### src/rtl/johnson_step_ctrl.sv
// Command-driven Johnson phase sequencer: one ring step per programmed interval, done pulse at end of move.
// Optional build macro JSTEP_PAUSE_EN adds a pause input that freezes a running move.
module johnson_step_ctrl #(
  parameter int WIDTH  = 4,
  parameter int STEP_W = 8,
  parameter int DIV_W  = 8
) (
  input  logic              clk,
  input  logic              rst,
  input  logic              cmd_valid,
  output logic              cmd_ready,
  input  logic              cmd_dir,
  input  logic [STEP_W-1:0] cmd_steps,
  input  logic [DIV_W-1:0]  cmd_div,
  input  logic              abort,
`ifdef JSTEP_PAUSE_EN
  input  logic              pause,
`endif
  output logic [WIDTH-1:0]  phase,
  output logic              step_pulse,
  output logic              busy,
  output logic              done,
  output logic [STEP_W-1:0] remaining
);

  localparam logic [1:0] S_IDLE = 2'd0;
  localparam logic [1:0] S_RUN  = 2'd1;
  localparam logic [1:0] S_DONE = 2'd2;

  logic [1:0]        r_state;
  logic [WIDTH-1:0]  r_phase;
  logic [STEP_W-1:0] r_remaining;
  logic [DIV_W-1:0]  r_presc;
  logic [DIV_W-1:0]  r_div;
  logic              r_dir;

  logic              w_pause;
  logic              w_step;
  logic [WIDTH-2:0]  w_trans;
  logic              w_valid_code;
  logic [WIDTH-1:0]  w_next_phase;

`ifdef JSTEP_PAUSE_EN
  assign w_pause = pause;
`else
  assign w_pause = 1'b0;
`endif

  // A legal Johnson code has at most one boundary between adjacent bits.
  assign w_trans      = r_phase[WIDTH-1:1] ^ r_phase[WIDTH-2:0];
  assign w_valid_code = ((w_trans & (w_trans - 1'b1)) == '0);

  always_comb begin
    w_next_phase = '0;
    if (w_valid_code) begin
      if (r_dir) w_next_phase = {r_phase[WIDTH-2:0], ~r_phase[WIDTH-1]};
      else       w_next_phase = {~r_phase[0], r_phase[WIDTH-1:1]};
    end
  end

  assign w_step     = (r_state == S_RUN) && (r_presc == '0) && !abort && !w_pause;
  assign step_pulse = w_step;
  assign cmd_ready  = (r_state == S_IDLE);
  assign busy       = (r_state == S_RUN) || (r_state == S_DONE);
  assign done       = (r_state == S_DONE);
  assign phase      = r_phase;
  assign remaining  = r_remaining;

  always_ff @(posedge clk) begin
    if (rst) begin
      r_state     <= S_IDLE;
      r_phase     <= '0;
      r_remaining <= '0;
      r_presc     <= '0;
      r_div       <= '0;
      r_dir       <= 1'b0;
    end else begin
      case (r_state)
        S_IDLE: begin
          if (cmd_valid) begin
            r_dir       <= cmd_dir;
            r_div       <= cmd_div;
            r_presc     <= cmd_div;
            r_remaining <= cmd_steps;
            r_state     <= (cmd_steps != '0) ? S_RUN : S_DONE;
          end
        end
        S_RUN: begin
          // Abort beats both a due step and pause; remaining keeps the unissued count.
          if (abort) begin
            r_state <= S_DONE;
          end else if (!w_pause) begin
            if (r_presc != '0) begin
              r_presc <= r_presc - 1'b1;
            end else begin
              r_phase     <= w_next_phase;
              r_remaining <= r_remaining - 1'b1;
              r_presc     <= r_div;
              if (r_remaining == STEP_W'(1)) r_state <= S_DONE;
            end
          end
        end
        S_DONE:  r_state <= S_IDLE;
        default: r_state <= S_IDLE;
      endcase
    end
  end

endmodule

### config.mk
export PLATFORM = ihp-sg13g2
export DESIGN_NAME = johnson_step_ctrl
export DESIGN_NICKNAME = d
export VERILOG_FILES = /design/src/rtl/johnson_step_ctrl.sv
export SDC_FILE = /design/constraint.sdc
export NUM_CORES = 1
export LEC_CHECK = 0
export ABC_CLOCK_PERIOD_IN_PS = 1790
export BUFFER_PORTS_ARGS = -buffer_cell sg13g2_buf_1
export CAP_MARGIN = 20
export CORE_MARGIN = 18
export CORE_UTILIZATION = 45
export CTS_BUF_LIST = sg13g2_buf_4 sg13g2_buf_8
export DETAILED_ROUTE_END_ITERATION = 10
export GPL_TIMING_DRIVEN = 0
export PLACE_DENSITY = 0.65
export SLEW_MARGIN = 20
export SYNTH_ARGS = -nofsm -noshare
export SYNTH_HDL_FRONTEND = slang
export SYNTH_SLANG_ARGS = --single-unit
### constraint.sdc
create_clock -name clk -period 1.79 [get_ports clk]
set_input_delay 0.358 -clock clk [delete_from_list [all_inputs] [get_ports clk]]
set_output_delay 0.358 -clock clk [all_outputs]
set_load 0.05 [all_outputs]
Word level (Yosys, flattened, before mapping)
Cells that the tools add are included.
Cells by class
  $add $sub $neg: 3
  equal/unequal tests: 8
  muxes and demuxes: 16
  bitwise logic cells: 6
  reductions and logical operators: 15
Operators by type and width (count)
  2-to-1 mux 8 bit: 6
  one-hot mux 8 bit (2 select lines): 2
  nonzero test 8 bit: 2
  subtractor 8 x 1 -> 8 bit, second input constant: 2
  2-to-1 mux 2 bit: 5
  AND reduction 3 bit: 3
  equality test 8 x 1 -> 1 bit, second input constant: 1
  logical NOT 8 bit: 1
  2-to-1 mux 4 bit: 2
  != test 2 bit, second input constant: 3
  inverter 1 bit: 4
  one-hot mux 2 bit (2 select lines): 1
  AND reduction 4 bit: 1
  AND 3 bit: 1
  logical NOT 3 bit: 1
  != test 3 x 2 -> 1 bit, second input constant: 1
  != test 3 bit, second input constant: 1
  subtractor 3 x 1 -> 3 bit, second input constant: 1
  bitwise XOR 3 bit: 1
  equality test 2 x 1 -> 1 bit, second input constant: 1
  equality test 2 bit, second input constant: 1
  logical AND 1 bit: 2
  logical NOT 2 bit: 1
  AND reduction 2 bit: 1
  3 further kinds: 3
Storage, ports and cells
  flip-flop bits (word level): 31
  input bits: 21
  output and inout port bits: 16

Depth between registers and ports, before layout
Gate-level depths: netlist of the first run.
  word-level depth: 5
  depth in mapped cells: 7
  mapped depth without buffers: 5

Worst setup path before layout of the first run
No wires, ideal clock.
  kind: register -> output
  start point: register r_state[1]
  end point: output busy
  arrival: 902 ps
  required time: 1432 ps
  slack: 530 ps
  stages on the path, launching flop included: 4
  path buffers: 0
  cell sequence: dfrbpq_1 inv_1 nor2_1 or2_1
On the way
  longest elaborated chain between the ends: 2
Ends and longest elaborated chain
  start, declared: RTL line 30  | logic [1:0] r_state;
  start signal, assigned: RTL line 85  | r_state <= (cmd_steps != '0) ? S_RUN : S_DONE;
  equality test 2 bit
  named net done: RTL line 22  | output logic done,
  logical OR 1 bit: RTL line 64  | assign busy = (r_state == S_RUN) || (r_state == S_DONE);
  end, declared: RTL line 21  | output logic busy,
The timed path passes the listed nets, and every way through them passes these cells.

Worst setup path after layout of the first run
  start point: register r_presc[7]
  end point: output step_pulse
On the way
  longest elaborated chain between the ends: 3
Ends and longest elaborated chain
  start, declared: RTL line 33  | logic [DIV_W-1:0] r_presc;
  start signal, assigned: RTL line 83  | r_presc <= cmd_div;
  start signal, assigned: RTL line 94  | r_presc <= r_presc - 1'b1;
  start signal, assigned: RTL line 98  | r_presc <= r_div;
  logical NOT 8 bit: RTL line 61  | assign w_step = (r_state == S_RUN) && (r_presc == '0) && !abort && !w_pause;
  logical AND 1 bit (2 in a row): RTL line 61
  end, declared: RTL line 20  | output logic step_pulse,
No other way between the ends.

==> results.sh, run 1 <==
export IMPL_wl_per_cell_um=22.4
export IMPL_ys_seq_elements=31
export IMPL_setup_slack_ns=0.147
export IMPL_final_setup_tns_ns=0
export IMPL_worst_slew_pin_slew_ns=0.311
export IMPL_holdPathEnd="r_div[2]$_SDFFE_PP0P_"
export IMPL_place_inst=326
export IMPL_synth_cell_area_um2=3480
export IMPL_synth_top_cell_area_share_pct=43.7
export IMPL_p_leak_nw=223
export IMPL_maxCapViolations=0
export IMPL_start_util_pct=45.8
export IMPL_antennaDiodeCount=0
export IMPL_dieArea_um2=15400
export IMPL_grt_usage_pct=7.06
export IMPL_route_detailed_drc=0
export IMPL_syn_to_final_growth_pct=20.7
export IMPL_pwr_share_clk_pct=18.8
export IMPL_path_common_cell="and2_1"
export IMPL_crit_path_cell_trace="nor4_2, and2_1, and2_1, buf_4, buf_1"
export IMPL_wirelength_um=7550
export IMPL_setup_viol=0
export IMPL_power_frac_comb_pct=24.1
export IMPL_htreeDepth=3
export IMPL_rsz0062_at_grt="false"
export IMPL_cts_tree="built"
export IMPL_slowest_delay_ns=0.25
export IMPL_clk_latency_ns=0.23
export IMPL_hold_path_class="register to register"
export IMPL_dp_hpwl_um=5790
export IMPL_io_buffers=35
export IMPL_rows=23
export IMPL_r2r_end="remaining[0]$_SDFFE_PP0P_"
export IMPL_synth_common_cells="nand2_1, o21ai_1, dfrbpq_1"
export IMPL_pwr_share_seq_pct=57.1
export IMPL_grt_max_degree=9
export IMPL_period_share_pct=91.8
export IMPL_intPower_mw=1.37
export IMPL_max_freq_mhz=609
export IMPL_reg2reg_from="r_presc[0]$_SDFFE_PP0P_"
export IMPL_holdWs_ns=0.302
export IMPL_antenna_left=0
export IMPL_crit_arrival_ns=1.29
export IMPL_cts_buffers=9
export IMPL_cts_sinks=31
export IMPL_slew_viol_final=0
export IMPL_ir_drop_mv=4.05
export IMPL_gp_congestion=0.522
export IMPL_synthFlopType="dfrbpq_1"
export IMPL_cp_top_family="simple AND/OR/NAND/NOR gates"
export IMPL_routed_via_density=5.79
export IMPL_synth_top_cell_by_area="dfrbpq_1"
export IMPL_synth_avg_cell_area_um2=14.0
export IMPL_cp_start_kind="register"
export IMPL_drt_initial_drc_count=94
export IMPL_final_hold_violation_count=0
export IMPL_p_per_area_nw_per_um2=452
export IMPL_cp_max_fo=7
export IMPL_critPathSlowestCell="nor4_2"
export IMPL_via_count=1952
export IMPL_antenna_found_initial=0
export IMPL_ff2ff_setup_slack_ns=0.49
export IMPL_clock_skew_ns=0.00691
export IMPL_min_delay_path_depth=2
export IMPL_critPathKind="register to output port"
export IMPL_die_w_um=124
export IMPL_drtPass1Iterations=4
export IMPL_switchingPower_mw=0.524
export IMPL_status="finished, final reports clean"
export IMPL_synth_most_common_cell="nand2_1"
export IMPL_gr_total_overflow=0
export IMPL_relSlewSlack_pct=87.6
export IMPL_nets=359
export IMPL_clk_pin_slew_worst_paths_ns=0.04
export IMPL_yosysWarnings=1
export IMPL_final_area_um2=4200
export IMPL_clk_path_buf_depth=2
export IMPL_critPathCaptureType="output port"
export IMPL_die_h_um=124
export IMPL_final_cells=337
export IMPL_rr_worst_depth=6
export IMPL_cp_num_buf_inv=2
export IMPL_syn_inst=248
export IMPL_cts_root_buffer="buf_4"
export IMPL_post_route_min_period_ns=1.64
export IMPL_grt_pass1_wl_um=12100
export IMPL_fanout_violations=0
export IMPL_num_tap_cells=0
export IMPL_synth_area_top_cells="dfrbpq_1, o21ai_1, a21oi_1"
export IMPL_synthDistinctLibCells=28
export IMPL_drive_above_1_share_pct=4.75
export IMPL_synth_seq_area_share_pct=43.7
export IMPL_place_area_um2=4040
export IMPL_dpl_worst_slack_ns=0.220
export IMPL_coreArea_um2=7600
export IMPL_hp_start="r_div[2]$_SDFFE_PP0P_"
export IMPL_grt_pass1_vias=1939
export IMPL_swShare_pct=27.7
export IMPL_pin_count=37
export IMPL_worstPathRequired_ns=1.43
[worst max-delay path by stage]
stage / from / to / slack, ns / cells past startpoint
3_5_place_dp: r_presc[1]$_SDFFE_PP0P_ / step_pulse / 0.22 / 5
4_1_cts: r_presc[7]$_SDFFE_PP0P_ / step_pulse / 0.02 / 5
3_3_place_gp: r_presc[1]$_SDFFE_PP0P_ / step_pulse / 0.21 / 5
2_1_floorplan: r_state[1]$_SDFFE_PP0P_ / busy / 0.53 / 3
5_1_grt: r_presc[7]$_SDFFE_PP0P_ / step_pulse / 0.05 / 5
6_report: r_presc[7]$_SDFFE_PP0P_ / step_pulse / 0.15 / 5
[cells in the final DEF (no fill, tap or decap)]
cell and instances:
and2_1 7, or3_1 3, nor4_2 2, tiehi 31, buf_4 12, a21oi_1 30
a221oi_1 5, nor2_1 20, nand2_2 1, a21o_1 2, a22oi_1 4, or2_1 2
dfrbpq_1 31, inv_1 10, nand3_1 7, nand4_1 1, a21oi_2 1, nand2_1 35
nor3_1 13, mux2_1 1, nand2b_1 8, nand3b_1 2, and3_1 4, nor2b_1 3
o21ai_1 33, or4_1 2, nor4_1 6, buf_1 61
[worst register-to-register path: cells and delay by family (launching register included)]
family,cells,stage delay (ns)
flip-flops,1,0.22
buffers and inverters,1,0.21
AND/OR/NAND/NOR,2,0.32
AO/OA/AOI/OAI,3,0.41
[power groups by stage]
| stage | Sequential, mW | Clock [mW] | Combinational, mW |
|---|---|---|---|
| 2_1_floorplan | 1.13 | 0 | 0.283 |
| 3_3_place_gp | 1.09 | 0 | 0.431 |
| 3_5_place_dp | 1.09 | 0 | 0.447 |
| 4_1_cts | 1.08 | 0.370 | 0.452 |
| 5_1_grt | 1.09 | 0.401 | 0.506 |
| 6_report | 1.08 | 0.355 | 0.457 |
[routing by layer]
layer | track usage [%] | vias up | wire length, um
Metal1 | - | 1046 | -
Metal2 | 18.0 | 873 | 4000
Metal3 | 11.1 | 33 | 3400
Metal4 | 0 | 0 | 148
Metal5 | 0 | - | 0
[metrics by stage]
| stage | util (%) | power [mW] |
|---|---|---|
| after floorplan | - | 1.41 |
| after global placement | 52.0 | 1.53 |
| after detailed placement | 53.2 | 1.54 |
| after CTS | 55.1 | 1.90 |
| after global routing | 55.3 | 2.00 |
| final | 55.3 | 1.89 |
[final cells by class]
cell class,count,area [um^2]
fill,463,3400
multi-input combinational,192,1780
sequential,31,1520
timing repair buffer,49,356
tie,31,225
clock buffer,9,131
buffer,15,131
inverter,9,49.0
clock inverter,1,5.44
[logic make-up (layout without fill, tap and decap cells)]
logic type             after synthesis  count (layout)  share of synthesized area [%]
multiplexers                         1               1                          0.522
flip-flops                          31              31                           43.7
other                                1              31                          0.209
AO/OA/AOI/OAI                       75              75                           20.9
AND/OR/NAND/NOR                    116             116                           29.5
buffers and inverters               24              83                           5.17
[sequential cells by signal, summed over array words and instances (netlist names)]
name	count
remaining	8
r_dir	1
r_presc	8
r_state	2
phase	4
r_div	8
[what timing repair did]
action | in CTS | in global routing
pin swaps | 1 | 0
resized for setup | 0 | 1
setup buffers | 1 | 0
endpoints found under the setup margin | 1 | 1
cloned | 0 | 0
hold buffers | 0 | 0
(Power assumes the default switching activity.)
==> inputs of run 2 (changes only) <==
Settings changed: CAP_MARGIN 20 to default, CTS_CLUSTER_DIAMETER from default to 200, PLACE_DENSITY 0.65 to 0.73.
==> run 2 against run 1 <==
Net effect: worst setup slack worse by 0.019 ns; combinational power hardly changed; clock skew about the same; first-iteration DRC count up 76%; clock-buffer cell count unchanged; maximum frequency down 1.1%; worst hold slack worse by 0.0011 ns; via count increased by 2.0%; register-to-register slack is essentially flat; non-clock buffer count is the same; global-route usage rose by 0.16 points; sequential cell count is the same; critical path type unchanged.
==> results.sh, run 2 (synthesized netlist as in run 1, its figures left out) <==
export IMPL_wirelength_um=7700
export IMPL_ff2ff_setup_slack_ns=0.48
export IMPL_setup_viol=0
export IMPL_die_h_um=124
export IMPL_power_frac_comb_pct=24.2
export IMPL_maxUsedRoutingLayer="Metal5"
export IMPL_io_buffers=35
export IMPL_wl_metal3_um=3360
export IMPL_p_leak_nw=221
export IMPL_max_freq_mhz=602
export IMPL_num_tap_cells=0
export IMPL_wl_metal2_um=4110
export IMPL_rsz0062_at_grt="false"
export IMPL_routed_via_density=5.91
export IMPL_drtPass1Iterations=4
export IMPL_r2r_end="phase[0]$_SDFFE_PP0P_"
export IMPL_place_inst=326
export IMPL_dieArea_um2=15400
export IMPL_final_hold_violation_count=0
export IMPL_grt_pass1_vias=1940
export IMPL_holdPathEnd="r_div[4]$_SDFFE_PP0P_"
export IMPL_clk_pin_slew_worst_paths_ns=0.04
export IMPL_status="finished, final reports clean"
export IMPL_pwr_share_seq_pct=57.1
export IMPL_cp_max_fo=8
export IMPL_coreArea_um2=7600
export IMPL_start_util_pct=45.8
export IMPL_nets=359
export IMPL_hold_buffers=0
export IMPL_ir_drop_mv=3.88
export IMPL_route_detailed_drc=0
export IMPL_grt_pass1_wl_um=12200
export IMPL_maxCapViolations=0
export IMPL_dp_hpwl_um=6000
export IMPL_critPathCaptureType="output port"
export IMPL_period_share_pct=92.8
export IMPL_hold_path_class="register to register"
export IMPL_crit_arrival_ns=1.30
export IMPL_grt_max_degree=9
export IMPL_antennaDiodeCount=0
export IMPL_rr_worst_depth=7
export IMPL_min_delay_path_depth=2
export IMPL_via_count=1992
export IMPL_final_cell_mix="buf_1, nand2_1, o21ai_1"
export IMPL_final_area_um2=4200
export IMPL_gp_congestion=0.503
export IMPL_wl_per_cell_um=22.8
export IMPL_nFillCells=471
export IMPL_antenna_left=0
export IMPL_p_per_area_nw_per_um2=452
export IMPL_htreeDepth=3
export IMPL_drt_initial_drc_count=165
export IMPL_worst_slew_pin_slew_ns=0.322
export IMPL_cp_start_kind="register"
export IMPL_reg2reg_from="r_presc[7]$_SDFFE_PP0P_"
export IMPL_hp_start="r_div[4]$_SDFFE_PP0P_"
export IMPL_syn_to_final_growth_pct=20.7
export IMPL_seq_area_um2=1520
export IMPL_final_common_cell="buf_1"
export IMPL_pwr_share_clk_pct=18.7
export IMPL_fanout_violations=0
export IMPL_final_cells=337
export IMPL_critPathKind="register to output port"
export IMPL_drive_above_1_share_pct=4.75
export IMPL_worstPathRequired_ns=1.43
export IMPL_post_route_min_period_ns=1.66
export IMPL_relSlewSlack_pct=87.1
export IMPL_intPower_mw=1.37
export IMPL_cts_tree="built"
export IMPL_switchingPower_mw=0.527
export IMPL_pin_count=37
export IMPL_clk_latency_ns=0.23
export IMPL_antenna_found_initial=0
export IMPL_die_w_um=124
export IMPL_slew_viol_final=0
export IMPL_cts_root_buffer="buf_4"
export IMPL_rows=23
export IMPL_gr_total_overflow=0
export IMPL_swShare_pct=27.8
export IMPL_cts_buffers=9
export IMPL_place_area_um2=4040
export IMPL_grt_usage_pct=7.23
export IMPL_final_setup_tns_ns=0
export IMPL_metal4_length_um=199
export IMPL_multi_input_area_um2=1780
export IMPL_clock_skew_ns=0.00647
export IMPL_clk_path_buf_depth=2
export IMPL_cts_sinks=31
[run 2: worst max-delay path by stage]
stage | startpoint | to
4_1_cts | r_presc[7]$_SDFFE_PP0P_ | step_pulse
6_report | r_state[0]$_SDFFE_PP0P_ | busy
3_3_place_gp | r_presc[7]$_SDFFE_PP0P_ | step_pulse
5_1_grt | r_presc[7]$_SDFFE_PP0P_ | step_pulse
3_5_place_dp | r_presc[0]$_SDFFE_PP0P_ | step_pulse
2_1_floorplan | r_state[1]$_SDFFE_PP0P_ | busy
[run 2: layer usage]
metal / vias up / track usage [%]
Metal5: - / 0
Metal4: 2 / 0
Metal3: 47 / 10.8
Metal2: 896 / 19.2
Metal1: 1047 / -
[run 2: power groups by stage]
stage                     registers (mW)  clock network [mW]  logic, mW
final                               1.08               0.354      0.459
after global routing                1.09               0.395      0.504
after CTS                           1.08               0.366      0.454
after detailed placement            1.09                   0      0.448
after global placement              1.09                   0      0.428
after floorplan                     1.13                   0      0.283
[run 2: timing repair]
action | CTS | global route
gates resized for setup | 1 | 0
setup buffers | 1 | 0
endpoints found under the setup margin | 1 | 0
[run 2: cell type report]
type / count / area share (%)
Clock inverter: 1 / 0.130
Multi-Input combinational cell: 192 / 42.5
Tie cell: 31 / 5.36
Inverter: 9 / 1.17
Clock buffer: 9 / 3.11
Timing Repair Buffer: 49 / 8.47
Buffer: 15 / 3.11
Sequential cell: 31 / 36.2
[run 2: metrics by stage]
step	hold slack [ns]	power, mW	setup WS [ns]	utilization [%]
floorplan	0.278	1.41	0.530	-
global placement	0.287	1.52	0.237	52.0
detailed placement	0.297	1.54	0.238	53.2
CTS	0.301	1.90	0.121	55.3
global route	0.295	1.99	0.00433	55.3
finish	0.301	1.90	0.128	55.3
[run 2: worst max-delay path: stages, from the launching register on]
cell,delay (ns)
dfrbpq_1,0.27
nor2b_1,0.14
buf_4,0.11
buf_1,0.21
or2_1,0.14
buf_1,0.20
==> inputs of run 3 (changes only) <==
--- a/config.mk
+++ b/config.mk
@@ -9,4 +9,4 @@
 export BUFFER_PORTS_ARGS = -buffer_cell sg13g2_buf_1
-export CORE_MARGIN = 18
-export CORE_UTILIZATION = 45
+export CORE_MARGIN = 25
+export CORE_UTILIZATION = 50
 export CTS_BUF_LIST = sg13g2_buf_4 sg13g2_buf_8
@@ -15,3 +15,3 @@
 export GPL_TIMING_DRIVEN = 0
-export PLACE_DENSITY = 0.73
+export PLACE_DENSITY = 0.79
 export SLEW_MARGIN = 20
==> constraint.sdc (replaced) <==
create_clock -name clk -period 1.79 [get_ports clk]
set_input_delay 0.2685 -clock clk [delete_from_list [all_inputs] [get_ports clk]]
set_output_delay 0.2685 -clock clk [all_outputs]
set_load 0.05 [all_outputs]
==> run 3 against run 2 <==
Net effect: first-iteration DRC count is 1.8% lower; non-clock buffer count is 1 higher; clock-buffer cell count stayed put; final cell count is 0.30% higher; die area is 16% higher; total power is 0.23% lower; critical path depth stayed put; clock skew is 0.00088 ns lower; combinational power hardly changed; global-route usage is 1.1 points lower; register-to-register slack worse by 0.09 ns; maximum frequency is 0.46% lower; largest cell class unchanged.
==> results.sh, run 3 (synthesized netlist as in run 1, its figures left out) <==
export IMPL_critPathCaptureType="output port"
export IMPL_wl_per_cell_um=23.0
export IMPL_gp_congestion=0.502
export IMPL_worst_slew_pin_slew_ns=0.342
export IMPL_routed_via_density=5.83
export IMPL_cts_resized=0
export IMPL_final_area_um2=4190
export IMPL_period_share_pct=93.3
export IMPL_drt_initial_drc_count=162
export IMPL_rsz0062_at_grt="false"
export IMPL_cts_sinks=31
export IMPL_pin_count=37
export IMPL_htreeDepth=3
export IMPL_dpl_worst_slack_ns=0.335
export IMPL_hold_path_class="input pin to register"
export IMPL_clk_pin_slew_worst_paths_ns=0.04
export IMPL_fanout_violations=0
export IMPL_post_route_min_period_ns=1.67
export IMPL_maxCapViolations=0
export IMPL_final_setup_tns_ns=0
export IMPL_via_count=1972
export IMPL_setup_viol=0
export IMPL_die_h_um=133
export IMPL_antenna_found_initial=0
export IMPL_start_util_pct=53.0
export IMPL_ir_drop_mv=9.08
export IMPL_metal4_length_um=236
export IMPL_max_freq_mhz=599
export IMPL_cp_start_kind="register"
export IMPL_status="finished, final reports clean"
export IMPL_hold_buffers=0
export IMPL_p_per_area_nw_per_um2=451
export IMPL_rows=21
export IMPL_wl_metal3_um=3530
export IMPL_p_leak_nw=157
export IMPL_cts_buffers=9
export IMPL_place_area_um2=4040
export IMPL_cts_tree="built"
export IMPL_final_common_cell="buf_1"
export IMPL_antenna_left=0
export IMPL_grt_usage_pct=6.13
export IMPL_slew_viol_final=0
export IMPL_die_w_um=133
export IMPL_gr_total_overflow=0
export IMPL_num_tap_cells=0
export IMPL_nets=360
export IMPL_grt_max_degree=9
export IMPL_route_detailed_drc=0
export IMPL_io_buffers=35
export IMPL_nFillCells=382
export IMPL_worstPathRequired_ns=1.52
export IMPL_grt_pass1_wl_um=12000
export IMPL_dieArea_um2=17800
export IMPL_clk_latency_ns=0.23
export IMPL_final_cell_mix="buf_1, nand2_1, o21ai_1"
export IMPL_clock_skew_ns=0.00559
export IMPL_final_hold_violation_count=0
export IMPL_syn_to_final_growth_pct=20.6
export IMPL_coreArea_um2=6550
export IMPL_setup_slack_ns=0.121
export IMPL_clk_path_buf_depth=2
export IMPL_drive_above_1_share_pct=4.44
export IMPL_wirelength_um=7770
export IMPL_grt_pass1_vias=1965
export IMPL_antennaDiodeCount=0
export IMPL_drtPass1Iterations=4
export IMPL_relSlewSlack_pct=86.4
export IMPL_critPathKind="register to output port"
export IMPL_holdWs_ns=0.212
export IMPL_crit_arrival_ns=1.40
export IMPL_cp_max_fo=7
export IMPL_dp_hpwl_um=6010
export IMPL_cts_root_buffer="buf_4"
export IMPL_wl_metal2_um=4000
[run 3: through the flow]
step / std cells / util [%] / power [mW]
detailed placement: 326 / 61.7 / 1.54
global route: 338 / 64.0 / 1.99
global placement: 313 / 60.2 / 1.52
CTS: 336 / 63.8 / 1.90
floorplan: 278 / - / 1.41
finish: 338 / 64.0 / 1.89
[run 3: path summary, 6_finish.rpt]
kind                                         endpoint               startpoint  depth (start not counted)  slack (ns)
worst max-delay path                       step_pulse  r_presc[7]$_SDFFE_PP0P_                          5        0.12
worst min-delay path               r_dir$_SDFFE_PP0P_                  cmd_dir                          3        0.21
worst max register to register  phase[1]$_SDFFE_PP0P_  r_presc[7]$_SDFFE_PP0P_                          7        0.39
worst min register to register  r_div[1]$_SDFFE_PP0P_    r_div[1]$_SDFFE_PP0P_                          2        0.30
[run 3: routing by layer]
| metal | vias up | track usage (%) | part of all wire [%] |
|---|---|---|---|
| Metal1 | 1053 | - | - |
| Metal2 | 879 | 15.4 | 51 |
| Metal3 | 40 | 9.72 | 46 |
| Metal4 | 0 | 0 | 3.0 |
| Metal5 | - | 0 | 0 |
[run 3: power by group]
| part | total, mW | internal [mW] | switching (mW) |
|---|---|---|---|
| Sequential | 1.08 | 1.03 | 0.0518 |
| Combinational | 0.459 | 0.155 | 0.303 |
| Clock | 0.352 | 0.185 | 0.166 |
| Total | 1.89 | 1.37 | 0.522 |
[run 3: area by class of cell]
type / count / area, um^2 / share of cell area, %
sequential: 31 / 1520 / 36.2
clock inverter: 1 / 5.44 / 0.130
tie: 31 / 225 / 5.37
buffer: 15 / 131 / 3.12
timing repair buffer: 50 / 363 / 8.65
clock buffer: 9 / 131 / 3.12
inverter: 9 / 49.0 / 1.17
multi-input combinational: 192 / 1770 / 42.2
[run 3: what timing repair did]
action	in CTS	in global routing
setup endpoints to repair	0	1
hold endpoints to repair	0	0
setup buffers	0	2
[run 3: critical path: stages (launching register included)]
cell and delay (ns):
dfrbpq_1 0.24, nor4_1 0.34, and2_1 0.21, and2_1 0.11
buf_4 0.09, buf_1 0.20
